--- src/rtl/cast_float_to_int_pipe_if.sv ---
// Operand/result bundle for the float-to-int cast unit.
// Carries the input handshake with operand and mode, and the output handshake with result and flags.
// The master modport belongs to the producer/consumer side and the slave modport to the converter.
interface cast_float_to_int_pipe_if;
  logic        in_valid;
  logic        in_ready;
  logic [31:0] in;
  logic        is_signed;
  logic        out_valid;
  logic        out_ready;
  logic [31:0] out;
  logic        invalid;
  logic        inexact;

  modport master (
    output in_valid, in, is_signed, out_ready,
    input  in_ready, out_valid, out, invalid, inexact
  );

  modport slave (
    input  in_valid, in, is_signed, out_ready,
    output in_ready, out_valid, out, invalid, inexact
  );
endinterface

--- src/rtl/cast_float_to_int_pipe.sv ---
// IEEE-754 single to 32-bit signed/unsigned integer cast: truncate toward zero, saturate, invalid/inexact flags.
// Latency 2 cycles (decode register, then shift/saturate register); one result per cycle.
// Backpressure: each stage advances when the next is empty or draining; in_ready is combinational from out_ready.
module cast_float_to_int_pipe #(
  parameter logic [31:0] NAN_VALUE = 32'h0000_0000
) (
  input logic clk,
  input logic clr,
  cast_float_to_int_pipe_if.slave bus
);

  typedef enum logic [1:0] {
    CLS_NORMAL = 2'd0,
    CLS_SMALL  = 2'd1,
    CLS_INF    = 2'd2,
    CLS_NAN    = 2'd3
  } cls_t;

  // ---------------------------------------------------------------
  // Handshake
  // ---------------------------------------------------------------
  logic s1_vld_q;
  logic s2_vld_q;
  logic s1_adv;

  assign s1_adv       = !s2_vld_q || bus.out_ready;
  assign bus.in_ready = !s1_vld_q || s1_adv;

  // ---------------------------------------------------------------
  // S1 decode (combinational from the operand)
  // ---------------------------------------------------------------
  logic [7:0]  e_w;
  logic [22:0] f_w;
  cls_t        cls_d;
  logic        big_d;
  logic        left_d;
  logic [4:0]  rsh_d;
  logic [3:0]  lsh_d;

  assign e_w    = bus.in[30:23];
  assign f_w    = bus.in[22:0];
  // k = e-127 >= 32 means the magnitude cannot fit in 32 bits
  assign big_d  = (e_w >= 8'd159);
  // 23 < k: the significand must move left rather than right
  assign left_d = (e_w > 8'd150);
  assign rsh_d  = 5'(8'd150 - e_w);
  assign lsh_d  = 4'(e_w - 8'd150);

  // Classify the operand by exponent/fraction
  always_comb begin
    cls_d = CLS_NORMAL;
    if (e_w == 8'hFF) begin
      cls_d = (f_w != 23'd0) ? CLS_NAN : CLS_INF;
    end else if (e_w < 8'd127) begin
      cls_d = CLS_SMALL;
    end
  end

  logic        s1_s_q;
  cls_t        s1_cls_q;
  logic [23:0] s1_sig_q;
  logic        s1_signed_q;
  logic        s1_big_q;
  logic        s1_left_q;
  logic [4:0]  s1_rsh_q;
  logic [3:0]  s1_lsh_q;
  logic        s1_nz_q;

  // S1 register: capture the decoded operand on an input transfer
  always_ff @(posedge clk or posedge clr) begin
    if (clr) begin
      s1_vld_q    <= 1'b0;
      s1_s_q      <= 1'b0;
      s1_cls_q    <= CLS_NORMAL;
      s1_sig_q    <= '0;
      s1_signed_q <= 1'b0;
      s1_big_q    <= 1'b0;
      s1_left_q   <= 1'b0;
      s1_rsh_q    <= '0;
      s1_lsh_q    <= '0;
      s1_nz_q     <= 1'b0;
    end else if (bus.in_ready) begin
      s1_vld_q <= bus.in_valid;
      if (bus.in_valid) begin
        s1_s_q      <= bus.in[31];
        s1_cls_q    <= cls_d;
        s1_sig_q    <= {1'b1, f_w};
        s1_signed_q <= bus.is_signed;
        s1_big_q    <= big_d;
        s1_left_q   <= left_d;
        s1_rsh_q    <= rsh_d;
        s1_lsh_q    <= lsh_d;
        s1_nz_q     <= (bus.in[30:0] != 31'd0);
      end
    end
  end

  // ---------------------------------------------------------------
  // S2 shift / saturate (combinational from S1)
  // ---------------------------------------------------------------
  logic [31:0] mag_w;
  logic        lost_w;
  logic        ovf_w;
  logic [31:0] res_d;
  logic        inv_d;
  logic        inx_d;

  assign ovf_w = (s1_cls_q == CLS_INF) || s1_big_q;

  // Align the significand to the integer point and collect the dropped bits
  always_comb begin
    mag_w  = '0;
    lost_w = 1'b0;
    if (s1_cls_q == CLS_SMALL) begin
      lost_w = s1_nz_q;
    end else if (s1_left_q) begin
      mag_w = {8'd0, s1_sig_q} << s1_lsh_q;
    end else begin
      mag_w  = {8'd0, s1_sig_q >> s1_rsh_q};
      lost_w = |(s1_sig_q & ~(24'hFF_FFFF << s1_rsh_q));
    end
  end

  // Pick the result: NaN first, then saturation per signedness, then the truncated value
  always_comb begin
    res_d = mag_w;
    inv_d = 1'b0;
    if (s1_cls_q == CLS_NAN) begin
      res_d = NAN_VALUE;
      inv_d = 1'b1;
    end else if (s1_signed_q) begin
      if (!s1_s_q && (ovf_w || mag_w[31])) begin
        res_d = 32'h7FFF_FFFF;
        inv_d = 1'b1;
      end else if (s1_s_q && (ovf_w || (mag_w[31] && (mag_w[30:0] != 31'd0)))) begin
        res_d = 32'h8000_0000;
        inv_d = 1'b1;
      end else begin
        res_d = s1_s_q ? (32'd0 - mag_w) : mag_w;
      end
    end else begin
      if (!s1_s_q && ovf_w) begin
        res_d = 32'hFFFF_FFFF;
        inv_d = 1'b1;
      end else if (s1_s_q && (ovf_w || (mag_w != 32'd0))) begin
        res_d = 32'd0;
        inv_d = 1'b1;
      end
    end
    inx_d = lost_w && !inv_d;
  end

  logic [31:0] out_q;
  logic        inv_q;
  logic        inx_q;

  // S2 register: load when downstream is empty or draining, otherwise hold the result stable
  always_ff @(posedge clk or posedge clr) begin
    if (clr) begin
      s2_vld_q <= 1'b0;
      out_q    <= '0;
      inv_q    <= 1'b0;
      inx_q    <= 1'b0;
    end else if (s1_adv) begin
      s2_vld_q <= s1_vld_q;
      if (s1_vld_q) begin
        out_q <= res_d;
        inv_q <= inv_d;
        inx_q <= inx_d;
      end
    end
  end

  assign bus.out_valid = s2_vld_q;
  assign bus.out       = out_q;
  assign bus.invalid   = inv_q;
  assign bus.inexact   = inx_q;

endmodule
--- src/flat_wrapper.sv ---
// flat-port wrapper written by rule: the top's interface ports become plain ports
module cast_float_to_int_pipe_flat 
#(
  parameter logic [31:0] NAN_VALUE = 32'h0000_0000
)
  (clk, clr, bus_in_valid, bus_in, bus_is_signed, bus_out_ready, bus_in_ready, bus_out_valid, bus_out, bus_invalid, bus_inexact);
  cast_float_to_int_pipe_if bus_i ();
  input logic clk;
  input logic clr;
  input wire logic [$bits(bus_i.in_valid)-1:0] bus_in_valid;
  input wire logic [$bits(bus_i.in)-1:0] bus_in;
  input wire logic [$bits(bus_i.is_signed)-1:0] bus_is_signed;
  input wire logic [$bits(bus_i.out_ready)-1:0] bus_out_ready;
  output wire logic [$bits(bus_i.in_ready)-1:0] bus_in_ready;
  output wire logic [$bits(bus_i.out_valid)-1:0] bus_out_valid;
  output wire logic [$bits(bus_i.out)-1:0] bus_out;
  output wire logic [$bits(bus_i.invalid)-1:0] bus_invalid;
  output wire logic [$bits(bus_i.inexact)-1:0] bus_inexact;
  assign bus_i.in_valid = bus_in_valid;
  assign bus_i.in = bus_in;
  assign bus_i.is_signed = bus_is_signed;
  assign bus_i.out_ready = bus_out_ready;
  assign bus_in_ready = bus_i.in_ready;
  assign bus_out_valid = bus_i.out_valid;
  assign bus_out = bus_i.out;
  assign bus_invalid = bus_i.invalid;
  assign bus_inexact = bus_i.inexact;
  cast_float_to_int_pipe #(.NAN_VALUE(NAN_VALUE)) u_core (.clk(clk), .clr(clr), .bus(bus_i));
endmodule
--- config.mk ---
export PLATFORM = ihp-sg13g2
export DESIGN_NAME = cast_float_to_int_pipe_flat
export DESIGN_NICKNAME = d
export VERILOG_FILES = /design/src/rtl/cast_float_to_int_pipe_if.sv /design/src/rtl/cast_float_to_int_pipe.sv /design/src/flat_wrapper.sv
export SDC_FILE = /design/constraint.sdc
export NUM_CORES = 1
export LEC_CHECK = 0
export ABC_CLOCK_PERIOD_IN_PS = 5200
export BUFFER_PORTS_ARGS = -buffer_cell sg13g2_buf_2
export CORE_MARGIN = 20
export CORE_UTILIZATION = 60
export CTS_BUF_LIST = sg13g2_buf_2 sg13g2_buf_4 sg13g2_buf_8
export CTS_CLUSTER_DIAMETER = 200
export DETAILED_ROUTE_END_ITERATION = 8
export GPL_TIMING_DRIVEN = 0
export PLACE_DENSITY = 0.91
export SLEW_MARGIN = 40
export SYNTH_ARGS = -nofsm -noshare
export SYNTH_HDL_FRONTEND = slang
export SYNTH_SLANG_ARGS = --single-unit
--- constraint.sdc ---
create_clock -name clk -period 5.2 [get_ports clk]
set_input_delay 1.04 -clock clk [delete_from_list [all_inputs] [get_ports clk]]
set_output_delay 1.04 -clock clk [all_outputs]
set_load 0.02 [all_outputs]
==> results of run 1 <==
## cell families after synthesis
family / synth area share
AND/OR/NAND/NOR: 0.219
AO/OA/AOI/OAI: 0.164
multiplexers: 0.236
buffers and inverters: 0.0926
flip-flops: 0.272
XOR/XNOR: 0.0161
## through the flow
| stage | total power, W | area, um^2 | utilization | setup slack (ns) | std cells |
|---|---|---|---|---|---|
| 2_1_floorplan | 0.00190 | 13500 | - | 2.65 | 885 |
| 3_3_place_gp | 0.00218 | 14100 | 0.658 | 2.15 | 955 |
| 3_5_place_dp | 0.00226 | 14700 | 0.686 | 1.13 | 1036 |
| 4_1_cts | 0.00267 | 15100 | 0.706 | 1.11 | 1058 |
| 5_1_grt | 0.00281 | 15100 | 0.706 | 0.778 | 1058 |
| 6_report | 0.00269 | 15100 | 0.706 | 0.983 | 1058 |
## layout make-up
class                   count  area, um^2
repair buffers            151        1220
inverters                  17        96.2
plain buffers             105        1150
multi-input cells         688        8560
clock buffers              17         401
clock inverters             5        27.2
flip-flops and latches     75        3670
fillers                  1028        6310
## registers in the layout, summed over array words and instances, names as in the netlist
name and flops:
u_core.bus.inexact 1, u_core.s1_lsh_q 4, u_core.s1_cls_q 2, u_core.s1_signed_q 1
u_core.bus.out 32, u_core.s1_vld_q 1, u_core.bus.invalid 1, u_core.bus.out_valid 1
u_core.s1_nz_q 1, u_core.s1_s_q 1, u_core.s1_left_q 1, u_core.s1_rsh_q 4
u_core.s1_big_q 1, u_core.s1_sig_q 24
## critical path, delay by kind of cell (launching register included)
kind | cells | cell delay (ns)
AOI/OAI and AO/OA | 4 | 0.60
buffers and inverters | 12 | 1.86
muxes | 1 | 0.33
DFF | 1 | 0.19
and+or+nand+nor | 4 | 1.08
## power by group through the flow
stage | clock [W] | sequential (W) | combinational (W)
floorplan | 0 | 0.00106 | 0.000840
global placement | 0 | 0.00100 | 0.00118
detailed placement | 0 | 0.00100 | 0.00126
CTS | 0.000408 | 0.000998 | 0.00126
global route | 0.000430 | 0.00101 | 0.00137
finish | 0.000403 | 0.000997 | 0.00129
## cells in the final DEF, fill, tap and decap left out
cell,count
a21o_1,23
a21oi_1,37
a21oi_2,2
a221oi_1,33
a22oi_1,37
and2_1,37
and3_1,11
and4_1,3
buf_1,136
buf_16,4
buf_2,101
buf_4,7
buf_8,25
dfrbpq_1,75
inv_1,20
inv_2,2
mux2_1,87
mux2_2,4
mux4_1,40
nand2_1,94
nand2_2,2
nand2b_1,21
nand3_1,24
nand3b_1,1
nand4_1,10
nor2_1,51
nor2b_1,14
nor2b_2,1
nor3_1,30
nor4_1,19
nor4_2,1
o21ai_1,74
or2_1,9
or3_1,5
or4_1,3
xnor2_1,8
xor2_1,7
## how the worst min path moves through the flow
stage	start	to	slack, ns	depth (start not counted)
2_1_floorplan	u_core.s1_big_q	u_core.s1_big_q	0.26	2
3_3_place_gp	u_core.bus.out[18]	u_core.bus.out[18]	0.27	2
3_5_place_dp	u_core.bus.out[4]	u_core.bus.out[4]	0.28	2
4_1_cts	u_core.bus.out[4]	u_core.bus.out[4]	0.29	2
5_1_grt	u_core.bus.out[8]	u_core.bus.out[8]	0.30	2
6_report	u_core.bus.out[4]	u_core.bus.out[4]	0.28	2
## per-layer routing
| metal | GRT usage | vias up | routed length, um | part of all wire |
|---|---|---|---|---|
| Metal2 | 0.326 | 3671 | 15400 | 0.43 |
| Metal1 | - | 3684 | - | - |
| Metal3 | 0.195 | 711 | 14600 | 0.41 |
| Metal5 | 0.000387 | - | 422 | 0.012 |
| Metal4 | 0.0220 | 59 | 5070 | 0.14 |
==> flow_summary.yaml, run 1 <==
route:
  drcViolationCount: 0
  drtAntennaViolNets: 0
  wire_per_inst_um: 33.6
  first_pass_iters: 5
  vias: 8125
  drt_first_iter_violations: 945
  wl_um: 35600
  vias_per_cell: 7.68
worst_setup_path:
  critical_path.max_stage_delay_ns: 0.37
  cp-start-kind: "flop"
  startpoint: "u_core.s1_lsh_q[0]"
  cp_max_fo: 8
  worst_path_max_delay_cell: "nor4_2"
  crit_arrival_ns: 4.32
  ff2ff_setup_slack_ns: 0.98
  setup.worst_path.end: "u_core.bus.out[2]"
  required_ns: 5.30
  endpoint_kind: "flop"
  r2r_start: "u_core.s1_lsh_q[0]"
  reg2reg_depth: 21
  cp_common_cell: "buf_1"
  crit_type: "reg2reg"
  reg2reg_to: "u_core.bus.out[2]"
  path_cells: "buf_8 > buf_16 > buf_1 > inv_2 > buf_8 > buf_1 > buf_8 > buf_1 > mux4_1 > a22oi_1 > nand2_2 > nor4_1 > nand4_1 > nor4_2 > a21o_1 > buf_8 > buf_1 > buf_16 > buf_1 > a221oi_1 > o21ai_1"
power:
  p_int_w: 0.00176
  pwr-share-clk: 0.150
  worst_ir_drop_vdd_uv: 4030
  comb_power_share: 0.480
  leakagePower_nw: 494
  power.density_nw_per_um2: 178
  seqPwrFrac: 0.371
  power_switching_w: 0.000927
  sw_frac_of_total: 0.344
timing:
  fin_crit_ns: 4.22
  maxSlewViolCount: 0
  finClkSkew_ns: 0.00872
  setup-tns-final_ns: 0
  hold_slack_ns: 0.280
  fmax_ghz: 0.237
  maxSlewHeadroom: 0.773
  hold_viol: 0
  worst_pin_slew_ns: 0.570
  finalCritPeriodShare: 0.811
  grt_setup_unrepaired: "no"
  finalSetupViolCount: 0
  drv_fanout: 1
floorplan:
  start_util: 0.629
  fp-row-count: 38
  fp.dieH_um: 190
  core_um2: 21400
  die-area_um2: 36100
  num_tap_cells: 0
  die_w_um: 190
  ios: 73
synth:
  synth_area_leader_cell: "dfrbpq_1"
  synthFlopType: "dfrbpq_1"
  ys_top_cells_by_area: "dfrbpq_1 27%, mux2_1 12%, mux4_1 11%, nand2_1 5.1%, o21ai_1 5.0%"
  syn_inst: 885
  yosysMostFrequentCell: "nand2_1"
  avgSynthCellArea_um2: 15.2
  synth_fp_nets: 922
  synth_cell_types: 37
  synth_area_um2: 13500
  yosysSeqAreaShare: 0.272
  synth_common_cells: "94 x nand2_1, 87 x mux2_1, 75 x dfrbpq_1"
  ys_ff_latch: 75
  yosysWarningCount: 1
  yosysTopAreaCellShare: 0.272
global_routing:
  grt_pass1_wl_um: 54000
  grt_pass1_vias: 7699
  antenna_found_initial: 0
  grtUsageTotal: 0.131
  grt_overflow_total: 0
  grt_max_degree: 17
clock_tree:
  clockBufferDepth: 2
  ctsRootBufferMaster: "buf_8"
  clk_latency_ns: 0.24
  cts_setup_buffers: 0
  clk_pin_slew_ns: 0.04
  clock-sinks: 75
  postCtsHoldBufs: 0
  cts_tree: "built"
  cts_resized: 0
  cts_buffers: 17
  ctsHtreeMaxLevel: 4
run_status:
  violations: "max-fanout violations"
  outcome: "complete, but fails checks"
run:
  drv_cap: 0
finish:
  fin_nets: 1092
  area_growth_pct: 12.2
  layout-drive-gt1-share: 0.141
  diodes: 0
hold_path:
  hold_path_class: "reg2reg"
placement:
  hpwl_um: 29200
  gp_congestion: 0.555
  port_buffers: 70
No activity file was read; power rests on OpenSTA's default activity.
==> run 2: changes to the inputs <==
Settings changed: ABC_CLOCK_PERIOD_IN_PS 5200 to 3900.
Clock period 5.2 ns to 3.9 ns, I/O delays scaled along.
==> run 2 against run 1 <==
Design area up 0.29%. Sequential power grew 33%. Clock skew increased by 0.0027 ns. Die area unchanged. Flip-flop and latch count unchanged. Highest routed layer unchanged. Clock power up 33%. Via count did not move. Critical endpoint unchanged. Maximum frequency rose by 14%. Count of clock-buffer cells in the layout is the same. The run still ends with max-fanout violations unresolved. Non-clock buffer count rose by 3. Total power increased by 34%.
==> flow_summary.yaml, run 2 (same netlist as run 1, synthesis figures left out) <==
clock_tree:
  ctsRootBufferMaster: "buf_8"
  clock-sinks: 75
  clockBufferDepth: 2
  ctsHtreeMaxLevel: 4
  cts_buffers: 17
  clk_pin_slew_ns: 0.04
  postCtsHoldBufs: 0
  clk_latency_ns: 0.24
  cts_tree: "built"
timing:
  fin_crit_ns: 3.71
  finClkSkew_ns: 0.0114
  maxSlewHeadroom: 0.773
  drv_fanout: 1
  fmax_ghz: 0.270
  worst_pin_slew_ns: 0.570
  hold_viol: 0
  maxSlewViolCount: 0
  finalSetupViolCount: 0
  finalCritPeriodShare: 0.950
power:
  pwr-share-clk: 0.149
  sw_frac_of_total: 0.345
  seqPwrFrac: 0.369
  worst_ir_drop_vdd_uv: 5370
  p_total_w: 0.00360
  p_int_w: 0.00236
  power_switching_w: 0.00124
  power.density_nw_per_um2: 237
  leakagePower_nw: 493
  comb_power_share: 0.482
finish:
  largest_reg_flops: 32
  layout-drive-gt1-share: 0.147
  n_fill_cell: 1019
  fin_nets: 1095
  regArea_um2: 3670
  final_common_cell: "buf_1"
  area_growth_pct: 12.6
  diodes: 0
  multi_input_area_um2: 8570
  layout_common_cells: "133 x buf_1, 107 x buf_2, 94 x nand2_1"
  fin_area_um2: 15200
  fin_cells: 1061
placement:
  gp_congestion: 0.555
  dp_cells: 1036
  hpwl_um: 29200
  port_buffers: 70
  placed_cell_area_um2: 14700
worst_setup_path:
  path_delay_family: "buffers and inverters"
  path_depth: 22
  path_cells: "buf_8 > buf_16 > buf_2 > buf_16 > buf_1 > buf_4 > buf_2 > mux2_1 > a22oi_1 > nand3_1 > a221oi_1 > nand3_1 > buf_1 > buf_1 > nor4_2 > a21o_1 > buf_8 > buf_1 > buf_16 > buf_1 > a221oi_1 > o21ai_1"
  path_buf_inv: 13
  reg2reg_depth: 22
  r2r_start: "u_core.s1_lsh_q[0]"
  cp-start-kind: "flop"
  endpoint_kind: "flop"
  required_ns: 4.00
  ff2ff_setup_slack_ns: 0.19
  critical_path.max_stage_delay_ns: 0.26
  cp_common_cell: "buf_1"
  cp_max_fo: 8
  worst_path_max_delay_cell: "mux2_1"
  crit_type: "reg2reg"
  reg2reg_to: "u_core.bus.out[2]"
  crit_arrival_ns: 3.81
run_status:
  outcome: "complete, but fails checks"
  violations: "max-fanout violations"
hold_path:
  min_delay_path_depth: 2
  holdPathEnd: "u_core.bus.out[4]"
  hold_path_class: "reg2reg"
  min_from: "u_core.bus.out[4]"
global_routing:
  grt_overflow_total: 0
  grt_pass1_vias: 7707
  antenna_found_initial: 0
  grt_max_degree: 17
  grt_pass1_wl_um: 54100
  grtUsageTotal: 0.131
route:
  first_pass_iters: 5
  metal4_length_um: 5010
  drcViolationCount: 0
  drtAntennaViolNets: 0
  wl_metal3_um: 15000
  vias_per_cell: 7.66
  metal2_length_um: 15600
  wl_um: 35800
  wire_per_inst_um: 33.7
  vias: 8125
  drt_first_iter_violations: 921
floorplan:
  num_tap_cells: 0
  fp-row-count: 38
  ios: 73
  die-area_um2: 36100
  fp.dieH_um: 190
  core_um2: 21400
  die_w_um: 190
  start_util: 0.629
run:
  drv_cap: 0
-- run 2: cell types whose count changed in the layout (fill, tap and decap cells not counted), sizes merged --
| cell | before | now |
|---|---|---|
| buf | 273 | 276 |
-- run 2: worst max path at each step --
stage | start | slack (ns) | to
after floorplan | u_core.s1_lsh_q[0] | 1.57 | u_core.bus.out[9]
after global placement | clr | 1.11 | u_core.bus.out[3]
after detailed placement | u_core.s1_lsh_q[0] | -0.17 | u_core.bus.out[2]
after CTS | u_core.s1_lsh_q[0] | 0.0009 | u_core.bus.out[2]
after global routing | u_core.s1_lsh_q[0] | -0.01 | u_core.bus.out[2]
final | u_core.s1_lsh_q[0] | 0.19 | u_core.bus.out[2]
-- run 2: power by group through the flow --
stage	Combinational, W	Clock [W]	Sequential [W]
2_1_floorplan	0.00112	0	0.00141
3_3_place_gp	0.00157	0	0.00133
3_5_place_dp	0.00168	0	0.00134
4_1_cts	0.00169	0.000544	0.00133
5_1_grt	0.00184	0.000573	0.00134
6_report	0.00174	0.000538	0.00133
-- run 2: layer usage --
layer,GRT usage,share of wire
Metal4,0.0220,0.14
Metal3,0.195,0.42
Metal2,0.325,0.44
Metal5,0.000387,0.0069
-- run 2: area by class of cell --
type	instances	share of cell area
buffer	105	0.0759
clock buffer	17	0.0264
clock inverter	5	0.00179
inverter	17	0.00634
multi-input combinational	688	0.565
sequential	75	0.242
timing repair buffer	154	0.0827
-- run 2: tightest hold or removal path: stages (launching register included) --
cell      delay, ns
dfrbpq_1       0.17
nand2_1        0.04
o21ai_1        0.04
-- run 2: through the flow --
step | utilization | setup slack, ns | hold slack (ns) | setup TNS (ns)
finish | 0.708 | 0.195 | 0.280 | 0
global route | 0.708 | -0.0123 | 0.300 | -0.0123
CTS | 0.706 | 0.000949 | 0.286 | 0
detailed placement | 0.686 | -0.168 | 0.276 | -1.03
global placement | 0.658 | 1.11 | 0.272 | 0
floorplan | - | 1.57 | 0.262 | 0
-- run 2: what timing repair did --
item                                    in CTS  in global routing
gates resized for setup                      0                  6
endpoints found under the setup margin       8                  9
pin swaps                                    1                  1
setup buffers                                1                  2
==> run 3: changes to the inputs <==
Settings changed: CORE_ASPECT_RATIO set to 0.5.
==> run 3 against run 2 <==
The run still ends with max-fanout violations unresolved. Sequential power about the same. Critical path type unchanged. Combinational power about the same. Design area decreased by 0.16%. Die area increased by 2.0%. Count of clock-buffer cells in the layout unchanged. Maximum frequency increased by 0.48%. Flip-flop and latch count unchanged. Non-clock buffer count decreased by 2. Utilization decreased by 0.64 points.
==> flow_summary.yaml, run 3 (same netlist as run 1, synthesis figures left out) <==
placement:
  placed_cell_area_um2: 14700
  port_buffers: 70
  hpwl_um: 29600
  gp_congestion: 0.566
  dp_cells: 1036
route:
  vias_per_cell: 8.13
  metal4_length_um: 5460
  vias: 8608
  first_pass_iters: 5
  drt_first_iter_violations: 1220
  drtAntennaViolNets: 0
  wl_metal3_um: 16600
  drcViolationCount: 0
  wire_per_inst_um: 36.0
  wl_um: 38100
  metal2_length_um: 15400
timing:
  maxSlewHeadroom: 0.772
  finalCritPeriodShare: 0.946
  hold_slack_ns: 0.284
  maxSlewViolCount: 0
  fin_crit_ns: 3.69
  grt_setup_unrepaired: "no"
  finClkSkew_ns: 0.00453
  finalSetupViolCount: 0
  drv_fanout: 1
  worst_pin_slew_ns: 0.572
  setup-tns-final_ns: 0
  hold_viol: 0
  fmax_ghz: 0.271
finish:
  final_common_cell: "buf_1"
  area_growth_pct: 12.4
  fin_area_um2: 15200
  n_fill_cell: 959
  layout_common_cells: "132 x buf_1, 106 x buf_2, 94 x nand2_1"
  fin_cells: 1059
  fin_nets: 1093
  diodes: 0
  largest_reg_flops: 32
  layout-drive-gt1-share: 0.146
power:
  seqPwrFrac: 0.366
  power.density_nw_per_um2: 240
  pwr-share-clk: 0.147
  comb_power_share: 0.486
  leakagePower_nw: 523
  sw_frac_of_total: 0.353
  p_int_w: 0.00235
  power_switching_w: 0.00129
  worst_ir_drop_vdd_uv: 3580
floorplan:
  start_util: 0.624
  core_um2: 21600
  fp.dieH_um: 146
  fp-row-count: 27
  die-area_um2: 36800
  die_w_um: 252
  ios: 73
  num_tap_cells: 0
clock_tree:
  clock-sinks: 75
  ctsRootBufferMaster: "buf_8"
  cts_buffers: 17
  clk_pin_slew_ns: 0.03
  ctsHtreeMaxLevel: 4
  clk_latency_ns: 0.23
  cts_tree: "built"
  clockBufferDepth: 2
  postCtsHoldBufs: 0
global_routing:
  grt_overflow_total: 0
  grt_pass1_wl_um: 55200
  antenna_found_initial: 0
  grt_max_degree: 17
  grt_pass1_vias: 7954
  grtUsageTotal: 0.127
worst_setup_path:
  crit_arrival_ns: 3.78
  endpoint_kind: "flop"
  cp-start-kind: "flop"
  crit_type: "reg2reg"
  required_ns: 4.00
  cp_max_fo: 8
hold_path:
  hold_path_class: "reg2reg"
run_status:
  outcome: "complete, but fails checks"
  violations: "max-fanout violations"
run:
  drv_cap: 0
## run 3: metal layers
layer	part of all wire	global-route usage	up-vias
Metal5	0.018	0	-
Metal4	0.14	0.0144	94
Metal3	0.44	0.207	904
Metal2	0.40	0.302	3928
Metal1	-	-	3682
## run 3: metrics by stage
step / power, W / utilization / setup slack, ns
after floorplan: 0.00253 / - / 1.57
after global placement: 0.00290 / 0.654 / 1.14
after detailed placement: 0.00303 / 0.681 / -0.112
after CTS: 0.00357 / 0.701 / 0.0584
after global routing: 0.00377 / 0.702 / 0.0385
final: 0.00364 / 0.702 / 0.212
## run 3: repair_timing
item	CTS	global route
gates resized for setup	0	6
setup endpoints to repair	8	8
setup buffers	1	0
endpoints found under the hold margin	0	0
pin swaps	1	0
## run 3: power groups by stage
| stage | sequential [W] | combinational, W | clock [W] |
|---|---|---|---|
| 6_report | 0.00133 | 0.00177 | 0.000537 |
| 3_5_place_dp | 0.00134 | 0.00169 | 0 |
| 5_1_grt | 0.00135 | 0.00185 | 0.000566 |
| 3_3_place_gp | 0.00134 | 0.00157 | 0 |
| 4_1_cts | 0.00133 | 0.00169 | 0.000540 |
| 2_1_floorplan | 0.00141 | 0.00112 | 0 |
## run 3: layout make-up
type                            count  area [um^2]  share of cell area
Buffer                            105         1150              0.0760
Sequential cell                    75         3670               0.242
Clock buffer                       17          401              0.0265
Clock inverter                      5         27.2             0.00180
Inverter                           17         96.2             0.00635
Timing Repair Buffer              152         1240              0.0818
Multi-Input combinational cell    688         8570               0.565
## run 3: final timing paths
check | startpoint | to | slack (ns) | depth (start not counted)
hold reg to reg | u_core.bus.out[28] | u_core.bus.out[28] | 0.28 | 2
hold / removal | u_core.bus.out[28] | u_core.bus.out[28] | 0.28 | 2
setup / recovery | u_core.s1_lsh_q[0] | u_core.bus.out[2] | 0.21 | 21
min in group asynchronous | clr | u_core.bus.out[4] | 1.01 | 3
setup reg to reg | u_core.s1_lsh_q[0] | u_core.bus.out[2] | 0.21 | 21
max in group asynchronous | clr | u_core.s1_sig_q[7] | 2.05 | 6
## run 3: worst max-delay path, cell delays in order (launching register included)
cell and delay [ns]:
dfrbpq_1 0.18, buf_8 0.10, buf_16 0.08, buf_2 0.14
inv_2 0.08, buf_8 0.09, buf_2 0.19, buf_8 0.13
buf_1 0.21, mux4_1 0.33, a22oi_1 0.13, nand2_2 0.14
nor4_1 0.27, nand4_1 0.27, nor4_2 0.19, a21o_1 0.16
buf_8 0.08, buf_1 0.21, buf_16 0.13, buf_1 0.16
a221oi_1 0.13, o21ai_1 0.11
